**config.mk**
```make
export PLATFORM = asap7
export DESIGN_NAME = instr_fetch_unit
export DESIGN_NICKNAME = d
export VERILOG_FILES = /design/src/rtl/instr_fetch_unit.sv
export SDC_FILE = /design/constraint.sdc
export NUM_CORES = 1
export LEC_CHECK = 0
export CORE_MARGIN = 1.5
export CORE_UTILIZATION = 55
export CORNER = TC
export DETAILED_ROUTE_END_ITERATION = 10
export DONT_BUFFER_PORTS = 1
export GPL_TIMING_DRIVEN = 0
export PLACE_DENSITY = 0.79
export SLEW_MARGIN = 30
export SYNTH_ARGS = -nofsm -noshare
export SYNTH_HDL_FRONTEND = slang
export SYNTH_SLANG_ARGS = --single-unit
```
**constraint.sdc**
```tcl
# times in ps, capacitances in fF
create_clock -name Clock -period 265 [get_ports Clock]
set_input_delay 13.25 -clock Clock [delete_from_list [all_inputs] [get_ports Clock]]
set_output_delay 13.25 -clock Clock [all_outputs]
set_load 1 [all_outputs]
```
**src/rtl/instr_fetch_unit.sv**
```systemverilog
// Instruction fetch front end: owns the PC, fetches words over a req/ack port into
// a small queue and presents them to decode over valid/ready; handles redirects and HALT.
module instr_fetch_unit #(
  parameter int          DEPTH    = 2,
  parameter logic [15:0] RESET_PC = 16'h0000,
  parameter logic [3:0]  HALT_OP  = 4'b1111
) (
  input  logic        Clock,
  input  logic        Reset,
  output logic        ImemReq,
  output logic [15:0] ImemAddr,
  input  logic        ImemAck,
  input  logic [15:0] ImemData,
  output logic        InstrValid,
  input  logic        InstrReady,
  output logic [15:0] Instr,
  output logic [3:0]  Opcode,
  output logic [15:0] InstrPC,
  input  logic        BranchTaken,
  input  logic [15:0] BranchTarget,
  output logic        Halted
);

  localparam int PTR_W = (DEPTH > 1) ? $clog2(DEPTH) : 1;
  localparam int CNT_W = $clog2(DEPTH + 1);
  localparam logic [PTR_W-1:0] PTR_LAST = PTR_W'(DEPTH - 1);
  localparam logic [CNT_W-1:0] CNT_FULL = CNT_W'(DEPTH);

  typedef enum logic [1:0] {S_IDLE, S_WAIT, S_DRAIN, S_HALT} fetchState_t;

  fetchState_t      state, nextState;
  logic [15:0]      pc, pcNext;
  logic [15:0]      qInstr [DEPTH];
  logic [15:0]      qPC    [DEPTH];
  logic [PTR_W-1:0] head, tail;
  logic [CNT_W-1:0] count;
  logic             notEmpty, push, pop;

  function automatic logic [PTR_W-1:0] ptrInc(input logic [PTR_W-1:0] p);
    return (p == PTR_LAST) ? '0 : p + 1'b1;
  endfunction

  assign notEmpty = (count != '0);
  // A redirect kills both the ack in flight and any pop this cycle.
  assign push     = (state == S_WAIT) && ImemAck && !BranchTaken;
  assign pop      = notEmpty && InstrReady && !BranchTaken;

  // NOTE: always_comb gives every output a default first so no path leaves a latch.
  always_comb begin
    nextState = state;
    pcNext    = pc;
    unique case (state)
      S_IDLE: begin
        if (!BranchTaken && (count < CNT_FULL)) nextState = S_WAIT;
      end
      S_WAIT: begin
        if (ImemAck) begin
          nextState = (push && (ImemData[15:12] == HALT_OP)) ? S_HALT : S_IDLE;
        end else if (BranchTaken) begin
          nextState = S_DRAIN;
        end
      end
      S_DRAIN: begin
        if (ImemAck) nextState = S_IDLE;
      end
      S_HALT: begin
        if (BranchTaken) nextState = S_IDLE;
      end
      default: nextState = S_IDLE;
    endcase
    if (BranchTaken) pcNext = {BranchTarget[15:1], 1'b0};
    else if (push)   pcNext = pc + 16'd2;
  end

  // NOTE: sequential state uses non-blocking assignments so every register samples pre-edge values.
  always_ff @(posedge Clock or posedge Reset) begin
    if (Reset) begin
      state <= S_IDLE;
      pc    <= RESET_PC;
      head  <= '0;
      tail  <= '0;
      count <= '0;
    end else begin
      state <= nextState;
      pc    <= pcNext;
      if (BranchTaken) begin
        head  <= '0;
        tail  <= '0;
        count <= '0;
      end else begin
        if (push) tail <= ptrInc(tail);
        if (pop)  head <= ptrInc(head);
        unique case ({push, pop})
          2'b10:   count <= count + CNT_W'(1);
          2'b01:   count <= count - CNT_W'(1);
          default: count <= count;
        endcase
      end
    end
  end

  // NOTE: queue storage has no reset; the outputs are gated by notEmpty, so stale contents never escape.
  always_ff @(posedge Clock) begin
    if (push) begin
      qInstr[tail] <= ImemData;
      qPC[tail]    <= pc;
    end
  end

  assign ImemReq    = (state == S_WAIT);
  assign ImemAddr   = pc;
  assign InstrValid = notEmpty;
  assign Instr      = notEmpty ? qInstr[head] : '0;
  assign InstrPC    = notEmpty ? qPC[head] : '0;
  assign Opcode     = Instr[15:12];
  assign Halted     = (state == S_HALT);

endmodule

```
# == Yosys cells after proc, flatten, opt, wreduce, memory -nomap -nowiden ==
# Memory sizes are Yosys's and may differ from the RTL's.
# Cells that the tools add are included.
# word_totals
ram_bits,64
n_memories,2
ff_bits,22
word_cells,57
output_inout_bits,55
inputBits,37
# mem_list
memory,depth,word_bits,rd,rd_ports_with_merged_regs,write_ports,line_no,text
qInstr,2,16,1,0,1,33,logic [15:0] qInstr [DEPTH];
qPC,2,16,1,0,1,34,logic [15:0] qPC [DEPTH];
# op_classes
n_eq_ne,10
n_addsub,5
magnitude_cmp,1
reduce_logical,13
n_mux,21
# op_table
cell,n
2-to-1 mux 16 bit,4
"adder 16 x 2 -> 16 bit, second input constant",1
2-to-1 mux 2 bit,7
2-to-1 mux 1 bit,8
one-hot mux 2 bit (4 select lines),1
"equality test 2 bit, second input constant",3
logical AND 1 bit,6
"inequality test 2 bit, second input constant",3
nonzero test 2 bit,3
"equality test 2 x 1 -> 1 bit, second input constant",2
"equality test 4 bit, second input constant",1
one-hot mux 2 bit (2 select lines),1
AND reduction 4 bit,1
"inequality test 3 x 1 -> 1 bit, second input constant",1
nonzero test 3 bit,1
"adder 1 bit, second input constant",2
"adder 2 x 1 -> 2 bit, second input constant",1
zero test 2 bit,1
"less-than comparator 2 bit, second input constant",1
"subtractor 2 x 1 -> 2 bit, second input constant",1
zero test 1 bit,1

# == Logic depth before layout (Yosys ltp) ==
# Gate-level depths: netlist of the first run.
# logic_depth
word_depth,7
depth_mapped,7
mapped_depth_nobuf,4

# == Worst setup path before layout of the first run ==
# OpenSTA, ideal clock, no wires.
# synth_path
path_kind,flip-flop to flip-flop
from,reg state[1]
to,mem qPC[1][5]
setup_ps,18.3
path_buffers,2
setup_slack_ps,14.4
arrival_ps,232.4
required_time_ps,246.7
stages_incl_launch_ff,7
synth_period_minus_slack_ps,250.6
path_cell_list,DFFASRHQNx1 NAND2x2 OR4x1 BUFx3 BUFx3 NAND2x1 OA21x2
# synth_between
elab_chain_len,5
# synth_lines
item,line_no,text
start: declaration,31,"fetchState_t state, nextState;"
start signal: assignment,84,state <= nextState;
equality test 2 x 1 -> 1 bit,45,assign push = (state == S_WAIT) && ImemAck && !BranchTaken;
logical AND 1 bit (2 in a row),45,
2-to-1 mux 1 bit,104,if (push) begin
2-to-1 mux 1 bit (implied by the code),106,qPC[tail] <= pc;
end: declaration,34,
# Every way passes these cells.

# == Worst setup path after layout of the first run ==
# layout_path
from,reg count[1]
to,out Opcode[2]
# layout_between
elab_chain_len,2
# layout_lines
item,line_no,text
start: declaration,36,logic [CNT_W-1:0] count;
start signal: assignment,94,2'b10: count <= count + CNT_W'(1);
start signal: assignment,95,2'b01: count <= count - CNT_W'(1);
start signal: assignment,96,default: count <= count;
nonzero test 2 bit,43,assign notEmpty = (count != '0);
2-to-1 mux 16 bit,113,assign Instr = notEmpty ? qInstr[head] : '0;
end: declaration,17,"output logic [3:0] Opcode,"
# Every way passes these cells.

==> results of run 1 <==
registers in the layout, summed over array words and instances (netlist names):
signal    count
tail          1
qInstr       32
head          1
count         2
qPC          30
ImemAddr     15
state         2
layer usage:
| metal | vias up | track usage | part of all wire |
|---|---|---|---|
| M7 | - | 0 | 0 |
| M4 | 64 | 0.0305 | 0.12 |
| M3 | 372 | 0.191 | 0.49 |
| M6 | 0 | 0 | 0 |
| M1 | 1885 | - | - |
| M5 | 0 | 0.0284 | 0.036 |
| M2 | 2627 | 0.211 | 0.35 |
synthesized netlist by cell type, drive strengths merged:
cell type  count
AND2          52
AND3           4
AND4           5
AND5           1
AO21          42
AO22           2
AO221          2
AO31           9
AO32           1
AOI21         16
AOI211         1
BUF           34
DFFASRHQN     21
DFFHQN        62
INV           54
NAND2         51
NOR2          20
NOR3           1
OA21          19
OA211         32
OAI21          4
OR2            2
OR3            6
OR4           10
OR5            3
TIEHI          1
TIELO          1
XNOR2          8
cell type report:
cell class | instances | share of cell area
Timing Repair Buffer | 155 | 0.148
Buffer | 33 | 0.0450
Inverter | 54 | 0.0304
Multi-Input combinational cell | 291 | 0.382
Tie cell | 23 | 0.0127
Tap cell | 76 | 0.0280
Clock buffer | 14 | 0.0227
Clock inverter | 2 | 0.00184
Sequential cell | 83 | 0.329
worst max-delay path by stage:
| stage | from | endpoint | slack, ps | cells after the start |
|---|---|---|---|---|
| detailed placement | state[1] | qPC[1][7] | -7 | 6 |
| global route | count[1] | Opcode[2] | -16 | 5 |
| finish | count[1] | Opcode[2] | -5 | 5 |
| floorplan | state[1] | qPC[1][5] | 14 | 6 |
| global placement | state[1] | qPC[1][7] | -5 | 6 |
| CTS | head | Opcode[0] | -6 | 5 |
tightest hold or removal path: stages:
cell and delay, ps:
BUFx2 15, BUFx2 17, BUFx2 17, INVx1 7, BUFx2 47
placed cells by master (no fill, tap or decap), types with 2 or more instances in the layout:
cell,n
BUFx2,152
AND2x4,2
BUFx3,32
BUFx6f,10
AOI21x1,16
INVx3,3
NAND2x1,48
OAI21x1,4
INVx1,52
AO221x1,2
TIELOx1,2
BUFx4f,5
OA211x2,32
NOR2x1,20
BUFx24,2
AO31x2,9
DFFHQNx1,62
AO22x1,2
NAND2x2,3
OA21x2,19
AND2x2,50
DFFASRHQNx1,21
OR2x2,2
AND3x1,3
TIEHIx1,21
OR3x1,6
AO21x1,42
OR4x1,8
XNOR2x2,8
OR4x2,2
AND4x1,5
OR5x1,3
per-stage QoR:
step | utilization | area, sq um | std cells
after floorplan | - | 62.3 | 485
after global placement | 0.597 | 64.5 | 561
after detailed placement | 0.597 | 64.5 | 561
after CTS | 0.704 | 76.0 | 702
after global routing | 0.732 | 79.1 | 731
final | 0.732 | 79.1 | 731
where the power goes:
part           switching (uW)  leakage (uW)  internal (uW)  total [uW]
clock                     132       0.00247            126         257
combinational             260        0.0499            346         606
sequential                106        0.0175            604         710
total                     498        0.0699           1080        1570
cells by family (layout without fill, tap and decap cells):
| group | Yosys count | count (layout) |
|---|---|---|
| and+or+nand+nor | 155 | 155 |
| xor gates and xnor gates | 8 | 8 |
| DFF | 83 | 83 |
| AOI/OAI and AO/OA | 128 | 128 |
| other | 2 | 23 |
| buffers and inverters | 88 | 258 |
timing repair:
action,4_1_cts,5_1_grt
setup buffers,7,17
resized for setup,14,22
pin swaps,0,2
endpoints found under the setup margin,80,80
endpoints found under the hold margin,74,22
hold buffers,118,13
==> metrics.cfg, run 1 <==
[critical_path]
r2r-start=ImemAddr[3]
cp_top_family=buffers and inverters
cp-start-kind=flop
worstPathArrival_ps=257
cp_max_fo=6
worstSetupPathType=flop to output port
crit_slowest_cell=DFFASRHQNx1
critPathMaxStageDelay_ps=63
crit_top_cell=BUFx3
rr_worst_depth=4
path_cells=BUFx3, NAND2x2, BUFx6f, OA211x2, BUFx3
crit_path_end_kind=output port
worst_ep_required_time_ps=252
rr_endpoint=ImemAddr[15]
reg2reg_slack_ps=2
critPathBufInv=3

[final_layout]
fillers=490
layout.nets=687
diodes=0
drive_gt1_frac=0.510
synthToLayoutAreaGrowth_pct=28.8
multi_input_area_sq_um=30.2
seq_area_sq_um=26.0

[timing]
period_minus_slack_ps=270
fin_hold_ws_ps=2.25
tns_ps=-38.0
worstMarginPinSlew_ps=95.8
max_freq_mhz=3700
setup_viol=18
rsz0062_at_grt=yes
slew_headroom=0.701
fin_crit_sh=1.02
finalHoldViolCount=0
skew_ps=9.14
drv_slew=0
fin_ws_ps=-5.15

[logic_synthesis]
postSynthCellCount=464
syn_area_per_cell_sq_um=0.132
yosysSeqAreaShare=0.424
synth-simple-area-share=0.230
synth_comb_area_leader=compound AO/OA/AOI/OAI gates
yosys.area_share.adder=0
synthXorXnorAreaFrac=0.0209
synth_cell_type_count=36
synth_compound_gate_area_share=0.238
synth_area_sq_um=61.4
ys_ff_latch=83
yosys.area.top_type=DFFHQNx1
yosysWarningCount=1
yosys.area.top_type_share=0.295
synth_area_leaders=DFFHQNx1, DFFASRHQNx1, AND2x2

[drt]
wl_per_cell_um=2.07
drcViolationCount=0
drt_iter0_drc=84
route.m3.wl_um=748
m4WireLength_um=179
vias=4948
vias_per_cell=6.77
antenna_left=0
m2_length_um=530
routed_wl_mm=1.51
dr.pass1.iters=4

[grt]
track_usage=0.0944
grt_pass1_wl_mm=2.21
grt_max_degree=22
first_global_vias=4416
grt-ovfl-total=0

[power_and_ir_drop]
power.density_mw_per_mm2=19900
p_total_uw=1570
ir_drop_mv=11.0
p_leak_uw=0.0699

[run_status]
status=complete, but fails checks
violations=negative setup slack

[die]
die_area_sq_um=184
std_cell_rows=38
initial_core_util=0.568
core_area_sq_um=108
die_y_um=13.6
ios=92
dieWidth_um=13.6

[placement]
port_buffers=0
dp_slack_ps=-6.90
routabilityCongestion=0.554
post-dp-hpwl_um=979

[cts]
clk_latency_ps=70
ctsLongestPathBuffers=2
cts_root_buf=BUFx2
clkTransAtPathRegs_ps=47
cts-htree-levels=3
cts_tree=done
cts_made_buffers=9
cts.sink_count=83

[flow_run]
cap_violations=0

[worst_hold_path]
hp-class=input port to asynchronous set/reset pin

No activity file was read; power rests on OpenSTA's default activity.
==> run 2, diff against run 1 <==
- SETUP_SLACK_MARGIN: not set -> 50.0
==> metrics.cfg, run 2 (synthesis gave the netlist of run 1 again) <==
[timing]
fin_crit_sh=1.06  ; +0.0378
finalHoldViolCount=0  ; unchanged
period_minus_slack_ps=280  ; +10.0 ps
rsz0062_at_grt=yes
skew_ps=8.99  ; -0.145 ps
drv_slew=0  ; unchanged
worstMarginPinSlew_ps=98.5  ; +2.68 ps
fin_ws_ps=-15.2  ; -10.0 ps
tns_ps=-297  ; -259 ps
max_freq_mhz=3570  ; -3.6%
fin_hold_ws_ps=3.68  ; +1.43 ps
slew_headroom=0.692  ; -0.00838
setup_viol=31  ; +13

[worst_hold_path]
hp-class=input port to flop

[final_layout]
diodes=0  ; unchanged
synthToLayoutAreaGrowth_pct=49.7
largest-register=qInstr
largest_reg_flops=32  ; unchanged
layout.nets=737  ; +7.3%
layout.cells.most_common=BUFx2
fin_util=0.850  ; +0.118
layout_common_cells=BUFx2, DFFHQNx1, BUFx3, INVx1, AO21x1
drive_gt1_frac=0.606  ; +0.0958
fillers=332  ; -32%

[grt]
track_usage=0.119  ; +0.0245
grt_pass1_wl_mm=2.71  ; +23%
grt-ovfl-total=0  ; unchanged
grt_max_degree=22  ; unchanged
first_global_vias=5125  ; +16%

[drt]
antenna_left=0  ; unchanged
routed_wl_mm=2.07  ; +37%
wl_per_cell_um=2.65  ; +28%
vias_per_cell=7.29  ; +7.8%
vias=5697  ; +15%
drcViolationCount=0  ; unchanged
dr.pass1.iters=4  ; unchanged
drt_iter0_drc=147  ; +75%

[critical_path]
cp_max_fo=6  ; unchanged
worstPathArrival_ps=267  ; +10 ps
crit_path_end_kind=output port
crit_end=Opcode[2]
reg2reg_slack_ps=8  ; +5 ps
rr_endpoint=ImemAddr[6]
worstSetupPathType=flop to output port
rr_worst_depth=4  ; unchanged
cp-start-kind=flop
crit_start=count[0]
r2r-start=ImemAddr[3]
worst_ep_required_time_ps=252  ; about the same

[run_status]
violations=negative setup slack
status=complete, but fails checks

[placement]
port_buffers=0  ; unchanged
post-dp-hpwl_um=991  ; +1.2%
routabilityCongestion=0.533  ; -3.8%

[cts]
cts.sink_count=83  ; unchanged
cts-htree-levels=3  ; unchanged
clk_latency_ps=73  ; +2 ps
cts_tree=done
cts_made_buffers=9  ; unchanged
cts_root_buf=BUFx2
ctsLongestPathBuffers=2  ; unchanged
clkTransAtPathRegs_ps=50  ; +3 ps

[power_and_ir_drop]
p_sw_uw=616  ; +24%
internal_power_uw=1190  ; +11%
p_total_uw=1810  ; +15%
ir_drop_mv=12.6  ; +15%
power.density_mw_per_mm2=19700  ; -1.2%
clkPwrFrac=0.154  ; -0.010
p_seq_frac=0.409  ; -0.042
p_leak_uw=0.0960  ; +37%
switching_share=0.341  ; +0.0247
combPwrFrac=0.437  ; +0.052

[die]
dieWidth_um=13.6  ; unchanged
die_area_sq_um=184  ; unchanged
std_cell_rows=38  ; unchanged
core_area_sq_um=108  ; unchanged
initial_core_util=0.568  ; unchanged
ios=92  ; unchanged
die_y_um=13.6  ; unchanged

[flow_run]
cap_violations=0  ; unchanged

-- run 2: worst min path at each step --
stage                               start      endpoint  slack (ps)  depth (start not counted)
after detailed placement      ImemData[1]  qInstr[0][1]          21                          1
after floorplan               ImemData[0]  qInstr[0][0]          21                          1
after CTS                 BranchTarget[4]   ImemAddr[4]         -12                          4
after global placement        ImemData[1]  qInstr[0][1]          21                          1
final                     BranchTarget[3]   ImemAddr[3]           4                          5
after global routing      BranchTarget[3]   ImemAddr[3]          -1                          5
-- run 2: power groups by stage --
stage / combinational, uW / sequential (uW) / clock, uW
after floorplan: 477 / 733 / 0
after detailed placement: 522 / 746 / 0
final: 789 / 739 / 278
after global routing: 813 / 745 / 287
after CTS: 701 / 730 / 269
after global placement: 513 / 742 / 0
-- run 2: critical path, stage by stage, from the launching register on --
cell and delay (ps):
DFFASRHQNx1 82, NAND2x2 34, BUFx6f 26, OA211x2 31
BUFx3 19
-- run 2: timing repair --
action | CTS | global route
endpoints found under the hold margin | 74 | 5
setup buffers | 36 | 28
resized for setup | 119 | 39
endpoints found under the setup margin | 119 | 128
pin swaps | 25 | 44
gates cloned | 9 | 2
hold buffers | 125 | 4
-- run 2: final cells by class --
class,instances,area [sq um],share of cell area
timing repair buffer,203,18.4,0.200
inverter,54,2.73,0.0297
clock inverter,4,0.423,0.00460
tie,23,1.01,0.0110
sequential,83,26.0,0.283
buffer,34,5.00,0.0544
multi-input combinational,292,34.4,0.374
clock buffer,12,1.65,0.0179
tap,76,2.22,0.0241
-- run 2: routing by layer --
| layer | global-route usage | wire length, um |
|---|---|---|
| M4 | 0.0407 | 281 |
| M5 | 0.0409 | 100 |
| M7 | 0 | 0 |
| M6 | 0 | 0 |
| M2 | 0.234 | 587 |
| M3 | 0.262 | 1100 |
-- run 2: through the flow --
stage | std cells | cell area [sq um] | worst slack [ps]
6_report | 781 | 91.9 | -15.2
5_1_grt | 781 | 91.9 | -25.0
4_1_cts | 747 | 87.7 | -5.45
3_5_place_dp | 561 | 66.8 | 0.996
3_3_place_gp | 561 | 66.8 | 3.06
2_1_floorplan | 485 | 64.5 | 21.0
==> run 3, diff against run 2 <==
- GPL_ROUTABILITY_DRIVEN: not set -> 1
- REMOVE_ABC_BUFFERS: not set -> 1
==> metrics.cfg, run 3 (synthesis gave the netlist of run 1 again) <==
[timing]
period_minus_slack_ps=280  ; -0.574 ps
skew_ps=9.78  ; +0.789 ps
setup_viol=21  ; -32%
rsz0062_at_grt=yes
fin_crit_sh=1.06  ; -0.00216
tns_ps=-61.6  ; +236 ps
worstMarginPinSlew_ps=133  ; +34.8 ps
finalHoldViolCount=0  ; unchanged
drv_slew=0  ; unchanged
max_freq_mhz=3580  ; +0.21%
slew_headroom=0.584  ; -0.109
fin_hold_ws_ps=5.78  ; +2.10 ps
fin_ws_ps=-14.6  ; +0.574 ps

[drt]
dr.pass1.iters=4  ; unchanged
drt_iter0_drc=116  ; -21%
drcViolationCount=0  ; unchanged
routed_wl_mm=1.94  ; -6.0%
antenna_left=0  ; unchanged
vias=5546  ; -2.7%
wl_per_cell_um=2.52  ; -4.8%
vias_per_cell=7.19  ; -1.4%

[die]
die_area_sq_um=184  ; unchanged
initial_core_util=0.568  ; unchanged
core_area_sq_um=108  ; unchanged
dieWidth_um=13.6  ; unchanged
std_cell_rows=38  ; unchanged
die_y_um=13.6  ; unchanged
ios=92  ; unchanged

[final_layout]
multi_input_area_sq_um=35.8  ; +4.0%
fin_area_sq_um=92.9  ; +1.2%
seq_area_sq_um=26.0  ; unchanged
fillers=374  ; +13%
largest_reg_flops=32  ; unchanged
drive_gt1_frac=0.613  ; +0.00728
largest-register=qInstr
layout_common_cells=BUFx2, DFFHQNx1, INVx1, AO21x1, NAND2x2
synthToLayoutAreaGrowth_pct=51.4
diodes=0  ; unchanged
layout.cells.most_common=BUFx2
layout.nets=727  ; -1.4%
fin_cells=771  ; -1.3%

[power_and_ir_drop]
p_seq_frac=0.412  ; +0.003
combPwrFrac=0.459  ; +0.022
power.density_mw_per_mm2=19400  ; -1.5%
switching_share=0.333  ; -0.00791
ir_drop_mv=12.4  ; -1.6%
clkPwrFrac=0.130  ; -0.024
p_leak_uw=0.100  ; +4.2%
p_sw_uw=600  ; -2.6%
internal_power_uw=1200  ; +0.87%

[critical_path]
reg2reg_slack_ps=-15  ; -23 ps
cp-start-kind=flop
crit_path_end_kind=flop
cp_max_fo=6  ; unchanged
rr_endpoint=ImemAddr[15]
critPathBufInv=0  ; -2
rr_worst_depth=4  ; unchanged
r2r-start=ImemAddr[2]
critPathMaxStageDelay_ps=90  ; +7 ps
cp_top_family=simple AND/OR/NAND/NOR gates
crit_slowest_cell=DFFASRHQNx1
worstPathArrival_ps=346  ; +79 ps
worst_ep_required_time_ps=331  ; +79 ps
path_cells=OR4x2, OR3x1, OR5x1, AO31x2
worstSetupPathType=flop to flop

[worst_hold_path]
min_path_cells=5  ; unchanged
hp-class=input port to flop
worstHoldEndpoint=count[1]
hp-start=InstrReady

[run_status]
status=complete, but fails checks
violations=negative setup slack

[cts]
clkTransAtPathRegs_ps=48  ; -2 ps
cts_tree=done
cts.sink_count=83  ; unchanged
cts_root_buf=BUFx2
cts-htree-levels=3  ; unchanged
clk_latency_ps=71  ; -2 ps
ctsLongestPathBuffers=2  ; unchanged
cts_made_buffers=9  ; unchanged

[placement]
port_buffers=0  ; unchanged
dp_slack_ps=-40.1  ; -41.1 ps
placedCellCount=543  ; -3.2%
dpl-instance-area_sq_um=64.0  ; -4.1%
post-dp-hpwl_um=881  ; -11%
routabilityCongestion=0.506  ; -5.0%

[grt]
track_usage=0.109  ; -0.0103
first_global_vias=4947  ; -3.5%
grt_max_degree=28  ; +27%
grt-ovfl-total=0  ; unchanged
grt_pass1_wl_mm=2.52  ; -7.1%

[flow_run]
cap_violations=0  ; unchanged

[run 3: cell types whose count changed in the layout (fill, tap and decap cells not counted), sizes merged]
| cell | change |
|---|---|
| AND2 | +1 |
| INV | -4 |
| NAND2 | +4 |
| BUF | -11 |
[run 3: what timing repair did]
item                                    4_1_cts  5_1_grt
endpoints found under the setup margin      120      125
hold endpoints to repair                     76        5
cloned                                       12        3
gates resized for setup                     112       64
setup buffers                                46       25
pin swaps                                    37       51
hold buffers                                121        5
[run 3: cell type report]
cell class | instances | share of cell area
inverters | 54 | 0.0276
flip-flops and latches | 83 | 0.280
well taps | 76 | 0.0238
clock buffers | 16 | 0.0180
multi-input cells | 297 | 0.385
tie cells | 23 | 0.0108
repair buffers | 222 | 0.255
[run 3: how the worst max path moves through the flow]
stage,from,endpoint,depth (start not counted)
2_1_floorplan,head,head,2
3_3_place_gp,head,head,2
3_5_place_dp,state[1],qPC[1][10],7
4_1_cts,head,Instr[5],5
5_1_grt,ImemAddr[2],ImemAddr[15],4
6_report,ImemAddr[2],ImemAddr[15],4
[run 3: layer usage]
metal / vias up / GRT usage / routed length (um) / share of wire
M7: - / 0 / 0 / 0
M4: 78 / 0.0315 / 235 / 0.12
M3: 540 / 0.243 / 1020 / 0.53
M1: 1971 / - / - / -
M5: 2 / 0.0288 / 78 / 0.040
M2: 2955 / 0.221 / 605 / 0.31
M6: 0 / 0 / 0 / 0
[run 3: power groups by stage]
| stage | sequential [uW] | combinational [uW] | clock, uW |
|---|---|---|---|
| after floorplan | 734 | 410 | 0 |
| after global placement | 745 | 443 | 0 |
| after detailed placement | 737 | 477 | 0 |
| after CTS | 721 | 697 | 227 |
| after global routing | 749 | 853 | 241 |
| final | 741 | 826 | 233 |
[run 3: worst register-to-register path: cells and delay by family, from the launching register on]
kind / cells / stage delay [ps]
simple gates: 3 / 164
compound gates: 1 / 21
flops: 1 / 90
[run 3: per-stage QoR]
stage / util / total power [uW]
finish: 0.860 / 1800
global route: 0.860 / 1840
CTS: 0.801 / 1640
detailed placement: 0.593 / 1210
global placement: 0.571 / 1190
floorplan: - / 1140
